**src/rtl/stdout_uart_tx.sv**
```systemverilog
// Buffers processor stdout writes in a FIFO and serializes them as 8N1 UART frames.
// Define STDOUT_HEX_EN to send each 32-bit word as 8 uppercase hex digits plus a newline.
module stdout_uart_tx #(
  parameter int CLKS_PER_BIT = 434,
  parameter int FIFO_DEPTH   = 16,
  parameter int FIFO_AW      = 4
) (
  input  logic             clk,
  input  logic             rst_n,
  input  logic             wr_en,
  input  logic [31:0]      wr_data,
  output logic             tx,
  output logic             busy,
  output logic             fifo_full,
  output logic             overflow,
  output logic [FIFO_AW:0] fifo_count
);

`ifdef STDOUT_HEX_EN
  localparam int DW = 32;
`else
  localparam int DW = 8;
`endif
  localparam int                 BAUD_W    = (CLKS_PER_BIT > 2) ? $clog2(CLKS_PER_BIT) : 1;
  localparam logic [BAUD_W-1:0]  BAUD_LAST = BAUD_W'(CLKS_PER_BIT - 1);
  localparam logic [BAUD_W-1:0]  BAUD_ONE  = BAUD_W'(1);
  localparam logic [FIFO_AW-1:0] PTR_ONE   = FIFO_AW'(1);
  localparam logic [FIFO_AW:0]   CNT_ONE   = (FIFO_AW + 1)'(1);
  localparam logic [FIFO_AW:0]   DEPTH_C   = (FIFO_AW + 1)'(FIFO_DEPTH);

  typedef enum logic [1:0] {IDLE, START, DATA, STOP} state_t;

  logic [DW-1:0]      r_mem [FIFO_DEPTH];
  logic [FIFO_AW-1:0] r_wr_ptr;
  logic [FIFO_AW-1:0] r_rd_ptr;
  logic [FIFO_AW:0]   r_count;
  logic               r_full;
  logic               r_overflow;
  logic               r_tx;
  state_t             r_state;
  logic [BAUD_W-1:0]  r_baud;
  logic [2:0]         r_bit;
  logic [7:0]         r_shift;

  state_t             w_state_next;
  logic [BAUD_W-1:0]  w_baud_next;
  logic [2:0]         w_bit_next;
  logic [7:0]         w_shift_next;
  logic               w_tx_next;
  logic               w_pop;
  logic               w_push;
  logic               w_launch;
  logic [FIFO_AW:0]   w_count_next;
  logic [DW-1:0]      w_head;
  logic [DW-1:0]      w_wr_word;

`ifdef STDOUT_HEX_EN
  logic [3:0]  r_nib;
  logic [31:0] r_word;
  logic [3:0]  w_nib_next;
  logic [31:0] w_word_next;
  logic [3:0]  w_hex_nib;

  function automatic logic [7:0] hex_ascii(input logic [3:0] n);
    return (n < 4'd10) ? (8'h30 + {4'h0, n}) : (8'h37 + {4'h0, n});
  endfunction

  // r_nib is the index of the next frame for the current word; 0 means fetch a new word.
  assign w_hex_nib = r_word[5'd31 - {r_nib[2:0], 2'b00} -: 4];
  assign w_wr_word = wr_data;
`else
  logic w_unused_hi;
  assign w_unused_hi = ^wr_data[31:8];
  assign w_wr_word   = wr_data[7:0];
`endif

  assign w_head = r_mem[r_rd_ptr];
  assign w_push = wr_en && !r_full;

  always_comb begin
    w_count_next = r_count;
    case ({w_push, w_pop})
      2'b10:   w_count_next = r_count + CNT_ONE;
      2'b01:   w_count_next = r_count - CNT_ONE;
      default: w_count_next = r_count;
    endcase
  end

  // NOTE: the storage array has no reset; validity comes only from the pointers and count.
  always_ff @(posedge clk) begin
    if (w_push) r_mem[r_wr_ptr] <= w_wr_word;
  end

  // NOTE: sequential state uses non-blocking assignments so every register samples pre-edge values.
  always_ff @(posedge clk) begin
    if (!rst_n) begin
      r_wr_ptr   <= '0;
      r_rd_ptr   <= '0;
      r_count    <= '0;
      r_full     <= 1'b0;
      r_overflow <= 1'b0;
    end else begin
      if (w_push) r_wr_ptr <= r_wr_ptr + PTR_ONE;
      if (w_pop) r_rd_ptr <= r_rd_ptr + PTR_ONE;
      r_count <= w_count_next;
      r_full  <= (w_count_next == DEPTH_C);
      // A full FIFO rejects the write even when a pop happens in the same cycle.
      if (wr_en && r_full) r_overflow <= 1'b1;
    end
  end

  // NOTE: every combinational output gets a default first so no latch can be inferred.
  always_comb begin
    w_state_next = r_state;
    w_baud_next  = r_baud;
    w_bit_next   = r_bit;
    w_shift_next = r_shift;
    w_tx_next    = r_tx;
    w_pop        = 1'b0;
    w_launch     = 1'b0;
`ifdef STDOUT_HEX_EN
    w_nib_next   = r_nib;
    w_word_next  = r_word;
`endif
    case (r_state)
      IDLE: begin
        w_tx_next = 1'b1;
`ifdef STDOUT_HEX_EN
        if (r_nib != 4'd0) begin
          w_launch     = 1'b1;
          w_nib_next   = (r_nib == 4'd8) ? 4'd0 : r_nib + 4'd1;
          w_shift_next = (r_nib == 4'd8) ? 8'h0A : hex_ascii(w_hex_nib);
        end else if (r_count != '0) begin
          w_pop        = 1'b1;
          w_launch     = 1'b1;
          w_word_next  = w_head;
          w_nib_next   = 4'd1;
          w_shift_next = hex_ascii(w_head[31:28]);
        end
`else
        if (r_count != '0) begin
          w_pop        = 1'b1;
          w_launch     = 1'b1;
          w_shift_next = w_head;
        end
`endif
        if (w_launch) begin
          w_state_next = START;
          w_baud_next  = '0;
          w_tx_next    = 1'b0;
        end
      end
      START: begin
        w_tx_next   = 1'b0;
        w_baud_next = r_baud + BAUD_ONE;
        if (r_baud == BAUD_LAST) begin
          w_state_next = DATA;
          w_baud_next  = '0;
          w_bit_next   = 3'd0;
          w_tx_next    = r_shift[0];
        end
      end
      DATA: begin
        w_tx_next   = r_shift[r_bit];
        w_baud_next = r_baud + BAUD_ONE;
        if (r_baud == BAUD_LAST) begin
          w_baud_next = '0;
          if (r_bit == 3'd7) begin
            w_state_next = STOP;
            w_tx_next    = 1'b1;
          end else begin
            w_bit_next = r_bit + 3'd1;
            w_tx_next  = r_shift[r_bit + 3'd1];
          end
        end
      end
      STOP: begin
        w_tx_next   = 1'b1;
        w_baud_next = r_baud + BAUD_ONE;
        if (r_baud == BAUD_LAST) begin
          w_state_next = IDLE;
          w_baud_next  = '0;
        end
      end
      default: w_state_next = IDLE;
    endcase
  end

  always_ff @(posedge clk) begin
    if (!rst_n) begin
      r_state <= IDLE;
      r_baud  <= '0;
      r_bit   <= '0;
      r_shift <= '0;
      r_tx    <= 1'b1;
`ifdef STDOUT_HEX_EN
      r_nib   <= '0;
      r_word  <= '0;
`endif
    end else begin
      r_state <= w_state_next;
      r_baud  <= w_baud_next;
      r_bit   <= w_bit_next;
      r_shift <= w_shift_next;
      r_tx    <= w_tx_next;
`ifdef STDOUT_HEX_EN
      r_nib   <= w_nib_next;
      r_word  <= w_word_next;
`endif
    end
  end

  assign tx         = r_tx;
  assign fifo_full  = r_full;
  assign overflow   = r_overflow;
  assign fifo_count = r_count;
`ifdef STDOUT_HEX_EN
  assign busy = (r_state != IDLE) || (r_count != '0) || (r_nib != 4'd0);
`else
  assign busy = (r_state != IDLE) || (r_count != '0);
`endif

endmodule

```
**config.mk**
```make
export PLATFORM = ihp-sg13g2
export DESIGN_NAME = stdout_uart_tx
export DESIGN_NICKNAME = d
export VERILOG_FILES = /design/src/rtl/stdout_uart_tx.sv
export SDC_FILE = /design/constraint.sdc
export NUM_CORES = 1
export LEC_CHECK = 0
export ABC_CLOCK_PERIOD_IN_PS = 2650
export BUFFER_PORTS_ARGS = -buffer_cell sg13g2_buf_2
export CORE_AREA = 22 22 152 283
export CTS_CLUSTER_DIAMETER = 120
export DETAILED_ROUTE_END_ITERATION = 12
export DIE_AREA = 0 0 174 305
export GPL_TIMING_DRIVEN = 0
export SLEW_MARGIN = 20
export SYNTH_ARGS = -nofsm -noshare
export SYNTH_HDL_FRONTEND = slang
export SYNTH_SLANG_ARGS = --single-unit
```
**constraint.sdc**
```tcl
create_clock -name clk -period 2.65 [get_ports clk]
set_clock_uncertainty 0.05 [all_clocks]
set_input_delay 0.265 -clock clk [delete_from_list [all_inputs] [get_ports clk]]
set_output_delay 0.265 -clock clk [all_outputs]
set_load 0.05 [all_outputs]
```
**ihp-sg13g2_excerpts/config.mk**
```make
# From ihp-sg13g2/config.mk (excerpt)
# The design's config.mk overrides what is set with ?=.
export DONT_USE_CELLS += \
sg13g2_lgcp_1 \
sg13g2_sighold \
sg13g2_slgcp_1 \
sg13g2_dfrbp_2
export IO_PLACER_V ?= Metal2
export IO_PLACER_H ?= Metal3
export CORE_MARGIN ?= 17.5
export PLACE_DENSITY ?= 0.65
export MIN_ROUTING_LAYER    ?= Metal2
export MAX_ROUTING_LAYER    ?= Metal5
```
**ihp-sg13g2_excerpts/tech.lef**
```lef
# From ihp-sg13g2/lef/sg13g2_tech.lef (excerpt)
LAYER Metal2
  TYPE ROUTING ;
  DIRECTION VERTICAL ;
  PITCH 0.48 ;
  WIDTH 0.20 ;
END Metal2
LAYER Metal3
  TYPE ROUTING ;
  DIRECTION HORIZONTAL ;
  PITCH 0.42 ;
  WIDTH 0.20 ;
END Metal3
LAYER Metal4
  TYPE ROUTING ;
  DIRECTION VERTICAL ;
  PITCH 0.48 ;
  WIDTH 0.20 ;
END Metal4
LAYER Metal5
  TYPE ROUTING ;
  DIRECTION HORIZONTAL ;
  PITCH 0.42 ;
  WIDTH 0.20 ;
END Metal5
# From ihp-sg13g2/lef/sg13g2_stdcell.lef (excerpt)
SITE CoreSite
  CLASS CORE ;
  SIZE 0.48 BY 3.78 ;
END CoreSite
```
**ihp-sg13g2_excerpts/setRC.tcl**
```tcl
# From ihp-sg13g2/setRC.tcl (excerpt)
# kohm/um and pF/um, for estimates until the routed wires are extracted.
set_layer_rc -layer Metal2 -resistance 2.53519E-03 -capacitance 1.69121E-04
set_layer_rc -layer Metal3 -resistance 1.54329E-03 -capacitance 1.82832E-04
set_layer_rc -layer Metal4 -resistance 6.31424E-04 -capacitance 1.66454E-04
set_layer_rc -layer Metal5 -resistance 6.84051E-04 -capacitance 8.57431E-05
set_wire_rc -signal -resistance 2.07259E-03 -capacitance 1.73072E-04
set_wire_rc -clock -resistance 2.48603E-03 -capacitance 1.44812E-04
```
**ihp-sg13g2_excerpts/cells.lib**
```liberty
/* An excerpt, not the whole library; the values are those that the flow read. Cells: for some kinds
   of gate, the type with the most total area after synthesis of run 1. Some cells of the worst
   setup path after synthesis of run 1 are included. Some of that path's arcs have their delay
   table, in full. Other cells, attributes and tables are omitted. */
/* ihp-sg13g2/lib/sg13g2_stdcell_typ_1p20V_25C.lib */
library (sg13g2_stdcell_typ_1p20V_25C) {
  delay_model : table_lookup;
  capacitive_load_unit (1,pf);
  leakage_power_unit : "1pW";
  time_unit : "1ns";
  voltage_unit : "1V";
  nom_temperature : 25;
  nom_voltage : 1.2;
  operating_conditions (sg13g2_stdcell_typ_1p20V_25C) {
    process : 1;
    temperature : 25;
    voltage : 1.2;
  }
  lu_table_template (TIMING_DELAY_7x7ds1) {
    variable_1 : input_net_transition;
    variable_2 : total_output_net_capacitance;
  }
  cell (sg13g2_a21oi_1) {
    area : 9.072;
    cell_leakage_power : 114.477;
    pin (Y) {
      direction : "output";
      function : "!((A1*A2)+B1)";
    }
    pin (A1) {
      direction : "input";
      capacitance : 0.00301392;
    }
    pin (A2) {
      direction : "input";
      capacitance : 0.00304949;
    }
    pin (B1) {
      direction : "input";
      capacitance : 0.00287829;
    }
  }
  cell (sg13g2_buf_2) {
    area : 9.072;
    pin (X) {
      direction : "output";
      function : "A";
      timing () {
        related_pin : "A";
        timing_sense : positive_unate;
        timing_type : combinational;
        cell_fall (TIMING_DELAY_7x7ds1) {
          index_1 ("0.0186, 0.0966, 0.174, 0.3294, 0.6408, 1.263, 2.5074");
          index_2 ("0.001, 0.0468, 0.078, 0.1296, 0.216, 0.36, 0.6");
          values ( \
            "0.0610477, 0.122568, 0.157706, 0.215185, 0.311077, 0.470558, 0.736255", \
            "0.0973287, 0.160149, 0.195372, 0.252816, 0.348678, 0.508213, 0.773823", \
            "0.121182, 0.185907, 0.221283, 0.278717, 0.374545, 0.533945, 0.799671", \
            "0.154834, 0.224317, 0.259635, 0.317004, 0.4127, 0.572011, 0.837483", \
            "0.200369, 0.278554, 0.314848, 0.371552, 0.466412, 0.625818, 0.890958", \
            "0.25536, 0.348347, 0.386094, 0.442896, 0.537948, 0.696205, 0.961124", \
            "0.323575, 0.436744, 0.478766, 0.539276, 0.635419, 0.794093, 1.05872" \
          );
        }
      }
    }
    pin (A) {
      direction : "input";
      capacitance : 0.00261926;
    }
  }
  cell (sg13g2_dfrbpq_1) {
    area : 48.9888;
    cell_leakage_power : 510.516;
    pin (Q) {
      direction : "output";
      function : "IQ";
      timing () {
        related_pin : "CLK";
        timing_sense : non_unate;
        timing_type : rising_edge;
        cell_fall (TIMING_DELAY_7x7ds1) {
          index_1 ("0.0186, 0.0966, 0.174, 0.3294, 0.6408, 1.263, 2.5074");
          index_2 ("0.001, 0.0234, 0.039, 0.0648, 0.108, 0.18, 0.3");
          values ( \
            "0.154285, 0.209118, 0.243731, 0.300859, 0.396453, 0.555453, 0.820278", \
            "0.191894, 0.246853, 0.281603, 0.338701, 0.434144, 0.593605, 0.857955", \
            "0.217177, 0.272107, 0.306819, 0.363899, 0.459339, 0.618299, 0.883161", \
            "0.253708, 0.308658, 0.343414, 0.400468, 0.495945, 0.654813, 0.919667", \
            "0.304544, 0.359502, 0.394272, 0.451322, 0.546755, 0.705678, 0.97054", \
            "0.373717, 0.428682, 0.463415, 0.520528, 0.615938, 0.774976, 1.03977", \
            "0.460282, 0.51517, 0.549932, 0.607023, 0.702482, 0.861511, 1.12629" \
          );
        }
      }
    }
    pin (CLK) {
      direction : "input";
      capacitance : 0.00276968;
    }
    pin (D) {
      direction : "input";
      capacitance : 0.00141962;
    }
    pin (RESET_B) {
      direction : "input";
      capacitance : 0.00508666;
    }
    ff (IQ,IQN) {
      clear : "RESET_B'";
      clocked_on : "CLK";
      next_state : "D";
    }
  }
  cell (sg13g2_mux2_1) {
    area : 18.144;
    cell_leakage_power : 246.339;
    pin (X) {
      direction : "output";
      function : "(!S*A0)+(S*A1)";
    }
    pin (A0) {
      direction : "input";
      capacitance : 0.00278055;
    }
    pin (A1) {
      direction : "input";
      capacitance : 0.00288461;
    }
    pin (S) {
      direction : "input";
      capacitance : 0.00505031;
    }
  }
  cell (sg13g2_nor2_1) {
    area : 7.2576;
    cell_leakage_power : 82.9235;
    pin (Y) {
      direction : "output";
      function : "!(A+B)";
    }
    pin (A) {
      direction : "input";
      capacitance : 0.00304068;
    }
    pin (B) {
      direction : "input";
      capacitance : 0.00291906;
    }
  }
  cell (sg13g2_nor3_2) {
    area : 16.3296;
    pin (Y) {
      direction : "output";
      function : "!(A+B+C)";
      timing () {
        related_pin : "B";
        timing_sense : negative_unate;
        timing_type : combinational;
        cell_rise (TIMING_DELAY_7x7ds1) {
          index_1 ("0.0186, 0.0966, 0.174, 0.3294, 0.6408, 1.263, 2.5074");
          index_2 ("0.001, 0.0468, 0.078, 0.1296, 0.216, 0.36, 0.6");
          values ( \
            "0.0646975, 0.269395, 0.406645, 0.633352, 1.01275, 1.64505, 2.69874", \
            "0.0892436, 0.298488, 0.43628, 0.663492, 1.04352, 1.67575, 2.72967", \
            "0.103805, 0.324675, 0.46273, 0.689967, 1.07028, 1.70316, 2.75697", \
            "0.121817, 0.374676, 0.516109, 0.744561, 1.12484, 1.75806, 2.81241", \
            "0.144463, 0.459076, 0.61494, 0.853322, 1.23753, 1.87139, 2.92623", \
            "0.178861, 0.584793, 0.771326, 1.04058, 1.44919, 2.09473, 3.1501", \
            "0.233236, 0.762208, 1.00207, 1.33103, 1.8054, 2.50736, 3.5984" \
          );
        }
      }
    }
    pin (A) {
      direction : "input";
      capacitance : 0.00575969;
    }
    pin (B) {
      direction : "input";
      capacitance : 0.0057518;
    }
    pin (C) {
      direction : "input";
      capacitance : 0.00557185;
    }
  }
}
```
======== The excerpt's cells in the synthesized netlist of run 1 ========
instances and area
  cell type                      number  area of all instances (µm²)
  dfrbpq_1                       166     8132.1
  mux2_1                         132     2395.0
  nor2_1                         38      275.8
  a21oi_1                        28      254.0
  buf_2                          24      217.7
  nor3_2                         1       16.3
  types not in the excerpt (28)  235     3465.4
  total                          624     14756.4

======== Cell delays on the worst setup path before layout of run 1 ========
Ideal clock, no wire load.
launch
  path kind ............................... reg2reg
  clock arrival at the launching flip-flop .. 0.0000 ns
arc by arc
  cell type  timing arc  edges         slew at the input (ns)  output load (pF)  cell delay (ns)
  dfrbpq_1   CLK -> Q    rise -> fall  0.0000                  0.0526            0.2648
  buf_2      A -> X      fall -> fall  0.1656                  0.0224            0.1488
  or4_1      B -> X      fall -> fall  0.0511                  0.0089            0.2231
  nor3_2     B -> Y      fall -> rise  0.0610                  0.0220            0.1728
  inv_1      A -> Y      rise -> fall  0.1810                  0.0588            0.2485
  o21ai_1    B1 -> Y     fall -> rise  0.2037                  0.0032            0.0782
  a22oi_1    A2 -> Y     rise -> fall  0.0739                  0.0028            0.0780
  nor2_1     B -> Y      fall -> rise  0.0556                  0.0014            0.0488
at the end point
  data arrival time ....................... 1.2630 ns
  data required time ...................... 2.4778 ns
  setup slack ............................. 1.2147 ns

==> results.sh, run 1 <==
export IMPL_initial_utilization_pct=44.30
export IMPL_synthCells=624
export IMPL_grt_pass1_wl_um=44410
export IMPL_grt_use_total_pct=7.722
export IMPL_synthDistinctLibCells=34
export IMPL_vias=5608
export IMPL_n_antenna_cell=0
export IMPL_worstSetupPathType="reg2out"
export IMPL_hp_class="in2reg"
export IMPL_die_w_um=174
export IMPL_cpPeakStageDelay_ps=280
export IMPL_fin_ws_ps=596.4
export IMPL_multi_input_comb_area_um2=5880
export IMPL_worstSetupEndpointType="output port"
export IMPL_cts_tree="done"
export IMPL_cts_root_buf="buf_8"
export IMPL_ys_top_cells_by_area="dfrbpq_1, mux2_1, mux4_1, nor2_1, buf_1"
export IMPL_cts_buffers=49
export IMPL_crit_path_top_delay_cell="nor3_2"
export IMPL_vias_per_cell=6.351
export IMPL_drv_cap=0
export IMPL_start_kind="flip-flop"
export IMPL_area_delta_synth_final_pct=20.57
export IMPL_die_area_um2=53070
export IMPL_arrival_ps=1740
export IMPL_slew_viol_final=0
export IMPL_rsz0062_at_grt="no"
export IMPL_ys_seq_elements=166
export IMPL_clkSinkCount=166
export IMPL_critPathMostFrequentCell="buf_1"
export IMPL_power_density_nw_per_um2=440.1
export IMPL_netlist_area_leader_share_pct=55.11
export IMPL_period_share_pct=77.49
export IMPL_synth_ff_type="dfrbpq_1"
export IMPL_required_ps=2340
export IMPL_ioPinCount=44
export IMPL_worst_r2r_cell_count=7
export IMPL_clock_latency_ps=380
export IMPL_p_leak_uw=1.083
export IMPL_first_pass_iters=5
export IMPL_crit_buf_inv=5
export IMPL_holdPathStages=3
export IMPL_cts_clk_slew_worst_paths_ps=30
export IMPL_grt_overflow=0
export IMPL_cp_top_family="buffers and inverters"
export IMPL_grt_max_degree=17
export IMPL_min_period_ps=2054
export IMPL_crit_cells=7
export IMPL_yosys_warnings=1
export IMPL_drv_fanout=1
export IMPL_avgSynthCellArea_um2=23.65
export IMPL_drive_above_1_share_pct=11.33
export IMPL_h_tree_depth=5
export IMPL_yosysSeqAreaShare_pct=55.11
export IMPL_post_cts_resized_instances=0
export IMPL_io_buffers=10
export IMPL_cts_hold_buf=0
export IMPL_slew_headroom_pct=79.49
export IMPL_fp_coreArea_um2=33310
export IMPL_cp_max_fo=8
export IMPL_tightestPinTransition_ps=514.3
export IMPL_setup_viol=0
export IMPL_core_rowCount=68
export IMPL_hold_violations=0
export IMPL_hpwlAfterDp_um=22050
export IMPL_drc=0
export IMPL_yosysTopAreaCell="dfrbpq_1"
export IMPL_status="complete, but fails checks"
export IMPL_cts_setup_buffers=0
export IMPL_drt_initial_drc_count=410
export IMPL_dp_slack_ps=715.0
export IMPL_synth_area_um2=14760
export IMPL_tap_cells=0
export IMPL_grt_pass1_vias=5661
export IMPL_crit_chain="buf_8 -> buf_1 -> or2_1 -> buf_1 -> nor3_2 -> inv_1 -> buf_2"
export IMPL_register_area_um2=8132
export IMPL_setup_tns_ps=0
export IMPL_clockBufferDepth=3
export IMPL_drt_total_wl_um=29590
export IMPL_max_freq_ghz=0.4869
export IMPL_ir_drop_mv=3.769
export IMPL_violations="fanout limit"
export IMPL_drtAntennaViolNets=0
export IMPL_antenna_found_initial=0
export IMPL_wl_per_cell_um=33.52
export IMPL_place_congestion=0.4816
export IMPL_nets=914
export IMPL_dieHeight_um=305
export IMPL_nFillCells=1763
==> routing by layer <==
layer | share of wire, % | GRT usage, % | vias up | wire, um
Metal5 | 0 | 0 | - | 0
Metal3 | 35 | 9.198 | 159 | 10210
Metal4 | 5.3 | 0.6552 | 0 | 1560
Metal1 | - | - | 2759 | -
Metal2 | 60 | 22.79 | 2690 | 17820
==> report_power, final <==
part	total, uW	switching (uW)	internal [uW]
registers	3860	104	3750
clock network	2640	841	1800
logic	1330	677	656
total	7830	1620	6210
==> metrics by stage <==
step                      power, uW  area, um2  utilization [%]  cells  hold slack [ps]
after floorplan                4859      15950                -    789            232.9
after CTS                      7845      17790            53.41    883            24.57
after global routing           8077      17790            53.41    883            21.69
after global placement         5126      16040            48.16    799            226.3
final                          7830      17790            53.41    883            45.01
after detailed placement       5211      16260            48.80    828            230.0
==> logic make-up after synthesis <==
kind of cell	after synthesis	share of synthesized area, %
muxes	174	27.08
AOI/OAI and AO/OA	51	3.270
buffers and inverters	79	4.992
and+or+nand+nor	143	8.521
other	1	0.04918
DFF	166	55.11
xor gates and xnor gates	10	0.9837
==> final cells by class <==
cell class / instances / share of cell area, %
Sequential cell: 166 / 45.71
Multi-Input combinational cell: 378 / 33.05
Clock buffer: 49 / 8.454
Tie cell: 166 / 6.771
Buffer: 71 / 3.885
Timing Repair Buffer: 39 / 1.693
Inverter: 8 / 0.2549
Clock inverter: 6 / 0.1836
==> state kept, by name, indices dropped and copies added (netlist names) <==
signal / cells
fifo_full: 1
r_bit: 3
r_state: 2
fifo_count: 5
r_mem: 128
r_shift: 8
r_rd_ptr: 4
tx: 1
r_wr_ptr: 4
r_baud: 9
overflow: 1
==> synthesized netlist by cell type, types with 7 or more instances <==
library cell and count:
nand4_1 8, mux4_1 42, nor2_1 38, buf_1 35, nand3_1 15, nor3_1 13
dfrbpq_1 166, nand2b_1 8, nand2_1 34, mux2_1 132, inv_1 7, a21oi_1 28
buf_2 24, o21ai_1 17, buf_4 7
==> worst register-to-register path: cells and delay by family (launching register included) <==
kind            cells  stage delay (ps)
compound gates      1               70
mux                 2              610
buf+inv             3              840
flops               1              170
simple gates        1               60
==> worst paths after layout <==
kind,start,end,slack [ps]
max,r_state[1],busy,600
min,rst_n,r_bit[1],50
max reg2reg,r_rd_ptr[1],r_shift[4],720
min reg2reg,overflow,overflow,230
==> cells in the final DEF (no fill, tap or decap) <==
master / synthesis / final
nor3_2: 1 / 1
mux2_1: 132 / 132
buf_16: 0 / 16
nand2_1: 34 / 34
a21oi_1: 28 / 28
buf_4: 7 / 7
xor2_1: 5 / 5
nand3b_1: 4 / 4
nor4_2: 2 / 2
buf_2: 24 / 34
a21o_1: 1 / 1
nor3_1: 13 / 13
buf_8: 5 / 38
a22oi_1: 3 / 3
nand2b_1: 8 / 8
o21ai_1: 17 / 17
or4_1: 1 / 1
nand4_1: 8 / 8
tiehi: 1 / 166
and2_1: 5 / 5
buf_1: 35 / 64
nor2b_1: 4 / 4
inv_1: 7 / 13
or2_1: 3 / 3
nor4_1: 1 / 1
and3_1: 5 / 5
xnor2_1: 5 / 5
dfrbpq_1: 166 / 166
a21oi_2: 1 / 1
nor2_1: 38 / 38
mux4_1: 42 / 42
a221oi_1: 1 / 1
or3_1: 1 / 1
nand3_1: 15 / 15
inv_2: 1 / 1
(Power assumes the default switching activity.)
==> inputs of run 2 (changes only) <==
- ABC_CLOCK_PERIOD_IN_PS: 2650 -> 1800
- PLACE_DENSITY: default -> 0.65
- clock period: 2.65 -> 1.8 ns (I/O delays scaled with it)
==> results.sh, run 2 (synthesis results as in run 1) <==
export IMPL_required_ps=1990
export IMPL_period_share_pct=96.14
export IMPL_setup_tns_ps=0
export IMPL_top_usage_layer="Metal2"
export IMPL_grt_pass1_wl_um=44500
export IMPL_vias=5563
export IMPL_slew_headroom_pct=83.26
export IMPL_first_pass_iters=4
export IMPL_vias_per_cell=6.265
export IMPL_post_dp_cell_area_um2=16260
export IMPL_nets=919
export IMPL_reg_top3="r_mem (128), r_baud (9), r_shift (8)"
export IMPL_metal4_usage_pct=0.6552
export IMPL_hold_violations=0
export IMPL_grt_max_degree=17
export IMPL_grt_overflow=0
export IMPL_io_buffers=10
export IMPL_cts_buffers=49
export IMPL_drtAntennaViolNets=0
export IMPL_setup_viol=0
export IMPL_place_congestion=0.4816
export IMPL_worstSetupEndpointType="flip-flop"
export IMPL_worstSetupPathType="reg2reg"
export IMPL_drt_total_wl_um=29700
export IMPL_startpoint="r_rd_ptr[1]"
export IMPL_die_area_um2=53070
export IMPL_clkSinkCount=166
export IMPL_p_total_uw=11550
export IMPL_hpwlAfterDp_um=22050
export IMPL_drv_cap=0
export IMPL_combPwrFrac_pct=17.3
export IMPL_fp_coreArea_um2=33310
export IMPL_arrival_ps=1920
export IMPL_internal_power_uw=9163
export IMPL_wl_per_cell_um=33.44
export IMPL_start_kind="flip-flop"
export IMPL_fin_ws_ps=69.40
export IMPL_worst_r2r_cell_count=7
export IMPL_drc=0
export IMPL_h_tree_depth=5
export IMPL_max_freq_ghz=0.5778
export IMPL_drive_above_1_share_pct=11.94
export IMPL_metal2_usage_pct=22.83
export IMPL_dp_slack_ps=-135.0
export IMPL_violations="fanout limit"
export IMPL_final_area_um2=17860
export IMPL_cts_clk_slew_worst_paths_ps=30
export IMPL_area_delta_synth_final_pct=21.01
export IMPL_n_antenna_cell=0
export IMPL_tightestPinTransition_ps=419.8
export IMPL_p_clk_share_pct=33.6
export IMPL_dieHeight_um=305
export IMPL_ioPinCount=44
export IMPL_power_density_nw_per_um2=647.0
export IMPL_final_cell_mix="dfrbpq_1, tiehi, mux2_1"
export IMPL_clock_latency_ps=370
export IMPL_antenna_found_initial=0
export IMPL_cts_tree="done"
export IMPL_rsz0062_at_grt="no"
export IMPL_min_period_ps=1731
export IMPL_die_w_um=174
export IMPL_grt_pass1_vias=5674
export IMPL_initial_utilization_pct=44.30
export IMPL_cts_root_buf="buf_8"
export IMPL_cp_max_fo=8
export IMPL_slew_viol_final=0
export IMPL_drv_fanout=1
export IMPL_p_leak_uw=1.080
export IMPL_grt_use_total_pct=7.739
export IMPL_rr_startpoint="r_rd_ptr[1]"
export IMPL_hp_class="in2reg"
export IMPL_metal3_usage_pct=9.230
export IMPL_ir_drop_mv=5.395
export IMPL_r2r_slack_ps=70
export IMPL_r2r_end="r_shift[4]"
export IMPL_drt_initial_drc_count=367
export IMPL_status="complete, but fails checks"
export IMPL_core_rowCount=68
export IMPL_endpoint="r_shift[4]"
export IMPL_clockBufferDepth=3
export IMPL_largest_reg_flops=128
export IMPL_swShare_pct=20.68
export IMPL_tap_cells=0
export IMPL_sequentialPowerShare_pct=49.1
export IMPL_power_switching_uw=2389
export IMPL_regMostFlops="r_mem"
run 2: worst min-delay path by stage:
stage,start,cells after the start,endpoint
2_1_floorplan,r_shift[7],2,r_shift[7]
3_3_place_gp,overflow,2,overflow
3_5_place_dp,overflow,2,overflow
4_1_cts,wr_data[4],2,r_mem[7][4]
5_1_grt,wr_data[4],2,r_mem[7][4]
6_report,wr_data[4],2,r_mem[7][4]
run 2: worst max-delay path: stages (launching register included):
cell,delay (ps)
dfrbpq_1,170
buf_2,230
buf_4,190
buf_2,250
mux4_1,320
mux4_1,240
nand2_1,60
a21oi_1,70
run 2: metrics by stage:
step	utilization [%]	hold slack [ps]	instances
CTS	53.55	20.67	886
detailed placement	48.80	230.0	828
global route	53.61	22.53	888
floorplan	-	232.9	789
finish	53.61	44.44	888
global placement	48.16	226.3	799
run 2: what timing repair did:
item | 4_1_cts | 5_1_grt
pin swaps | 1 | 0
gates resized for setup | 3 | 3
setup buffers | 1 | 3
hold buffers | 2 | 0
endpoints found under the hold margin | 2 | 0
endpoints found under the setup margin | 7 | 9
gates cloned | 0 | 0
run 2: area by class of cell:
class / count / area (um2)
Fill cell: 1760 / 15460
Multi-Input combinational cell: 378 / 5882
Clock inverter: 6 / 32.66
Buffer: 70 / 684.0
Inverter: 8 / 45.36
Clock buffer: 49 / 1504
Sequential cell: 166 / 8132
Timing Repair Buffer: 45 / 372.0
Tie cell: 166 / 1205
run 2: layer usage:
| layer | up-vias | wire length (um) |
|---|---|---|
| Metal5 | - | 0 |
| Metal4 | 0 | 1504 |
| Metal3 | 156 | 10120 |
| Metal2 | 2643 | 18080 |
| Metal1 | 2764 | - |
run 2: power groups by stage:
stage                     sequential [uW]  combinational, uW  clock, uW
after global routing                 5710               2160       4070
after global placement               5700               1840          0
after CTS                            5680               1970       3910
final                                5680               2000       3880
after floorplan                      5740               1420          0
after detailed placement             5720               1950          0
==> inputs of run 3 (changes only) <==
- MAX_ROUTING_LAYER: default -> Metal4
==> results.sh, run 3 (synthesis results as in run 1) <==
export IMPL_status="complete, but fails checks"
export IMPL_violations="fanout limit"
export IMPL_tightestPinTransition_ps=431.7
export IMPL_vias=5585
export IMPL_multi_input_comb_area_um2=5882
export IMPL_arrival_ps=1910
export IMPL_ioPinCount=44
export IMPL_rsz0062_at_grt="no"
export IMPL_cts_clk_slew_worst_paths_ps=30
export IMPL_holdPathStages=2
export IMPL_drtAntennaViolNets=0
export IMPL_setup_viol=0
export IMPL_clockBufferDepth=3
export IMPL_h_tree_depth=5
export IMPL_crit_path_top_delay_cell="mux4_1"
export IMPL_vias_per_cell=6.289
export IMPL_setup_tns_ps=0
export IMPL_hold_slack_ps=42.55
export IMPL_cpPeakStageDelay_ps=320
export IMPL_swShare_pct=20.79
export IMPL_die_w_um=174
export IMPL_wl_per_cell_um=33.47
export IMPL_hold_violations=0
export IMPL_drv_fanout=1
export IMPL_slew_headroom_pct=82.78
export IMPL_tap_cells=0
export IMPL_drive_above_1_share_pct=11.82
export IMPL_start_kind="flip-flop"
export IMPL_initial_utilization_pct=44.30
export IMPL_largest_reg_flops=128
export IMPL_register_area_um2=8132
export IMPL_required_ps=1990
export IMPL_crit_buf_inv=3
export IMPL_first_pass_iters=4
export IMPL_ir_drop_mv=5.398
export IMPL_hp_class="in2reg"
export IMPL_hpwlAfterDp_um=22050
export IMPL_worst_r2r_cell_count=7
export IMPL_drt_total_wl_um=29720
export IMPL_grt_use_total_pct=10.75
export IMPL_drv_cap=0
export IMPL_r2r_slack_ps=80
export IMPL_period_share_pct=95.61
export IMPL_grt_pass1_wl_um=44670
export IMPL_cts_buffers=49
export IMPL_p_clk_share_pct=33.6
export IMPL_fp_coreArea_um2=33310
export IMPL_combPwrFrac_pct=17.3
export IMPL_sequentialPowerShare_pct=49.1
export IMPL_cts_root_buf="buf_8"
export IMPL_power_switching_uw=2404
export IMPL_reg_top3="r_mem (128), r_baud (9), r_shift (8)"
export IMPL_cp_max_fo=8
export IMPL_clock_latency_ps=370
export IMPL_p_leak_uw=1.080
export IMPL_cp_top_family="buffers and inverters"
export IMPL_max_freq_ghz=0.5811
export IMPL_drt_initial_drc_count=342
export IMPL_die_area_um2=53070
export IMPL_grt_overflow=0
export IMPL_final_util_pct=53.60
export IMPL_hp_start="wr_data[7]"
export IMPL_core_rowCount=68
export IMPL_dieHeight_um=305
export IMPL_n_antenna_cell=0
export IMPL_power_density_nw_per_um2=647.6
export IMPL_worstSetupEndpointType="flip-flop"
export IMPL_final_cell_mix="dfrbpq_1, tiehi, mux2_1"
export IMPL_nFillCells=1761
export IMPL_antenna_found_initial=0
export IMPL_regMostFlops="r_mem"
export IMPL_internal_power_uw=9158
export IMPL_slew_viol_final=0
export IMPL_min_period_ps=1721
export IMPL_area_delta_synth_final_pct=21.00
export IMPL_cts_tree="done"
export IMPL_hold_path_end="r_mem[3][7]"
export IMPL_place_congestion=0.5923
export IMPL_nets=919
export IMPL_grt_max_degree=17
export IMPL_io_buffers=10
export IMPL_r2r_end="r_shift[4]"
export IMPL_worstSetupPathType="reg2reg"
export IMPL_grt_pass1_vias=5692
export IMPL_drc=0
export IMPL_clkSinkCount=166
export IMPL_rr_startpoint="r_rd_ptr[1]"
export IMPL_crit_chain="buf_2 -> buf_4 -> buf_2 -> mux4_1 -> mux4_1 -> nand2_1 -> a21oi_1"
[run 3: cell count changes in the layout (fill, tap and decap cells not counted)]
cell,delta
buf_2,-1
buf_1,+1
[run 3: worst max-delay path by stage]
stage / end / cells past startpoint / from
final: r_shift[4] / 7 / r_rd_ptr[1]
after floorplan: r_baud[3] / 7 / fifo_count[3]
after detailed placement: r_shift[4] / 7 / r_rd_ptr[1]
after global placement: r_shift[4] / 6 / r_rd_ptr[2]
after CTS: busy / 7 / r_state[1]
after global routing: fifo_count[0] / 11 / r_state[0]
[run 3: layout make-up]
| type | count | share of cell area (%) |
|---|---|---|
| tie | 166 | 6.747 |
| clock inverter | 6 | 0.1829 |
| clock buffer | 49 | 8.424 |
| timing repair buffer | 45 | 2.073 |
| multi-input combinational | 378 | 32.94 |
| buffer | 70 | 3.831 |
| sequential | 166 | 45.54 |
| inverter | 8 | 0.2540 |
[run 3: stage by stage]
stage	area, um2	std cells	power, uW	worst slack, ps
5_1_grt	17860	888	11930	11.83
3_3_place_gp	16040	799	7546	243.2
3_5_place_dp	16260	828	7671	-135.0
4_1_cts	17840	886	11560	35.25
6_report	17860	888	11560	79.08
2_1_floorplan	15950	789	7153	364.7
[run 3: routing by layer]
metal	up-vias	part of all wire [%]	GRT usage [%]	wire, um
Metal2	2662	61	22.99	18250
Metal3	164	34	9.204	10080
Metal4	0	4.7	0.5360	1384
Metal5	-	0	-	0
Metal1	2759	-	-	-
[run 3: power groups by stage]
stage | clock [uW] | combinational, uW | sequential, uW
floorplan | 0 | 1420 | 5740
global placement | 0 | 1840 | 5700
detailed placement | 0 | 1950 | 5720
CTS | 3910 | 1970 | 5680
global route | 4070 | 2150 | 5710
finish | 3890 | 2000 | 5680
[run 3: timing repair]
item	4_1_cts	5_1_grt
setup endpoints to repair	7	6
endpoints found under the hold margin	2	0
hold buffers	2	0
setup buffers	1	3
gates resized for setup	3	2
pin swaps	1	0
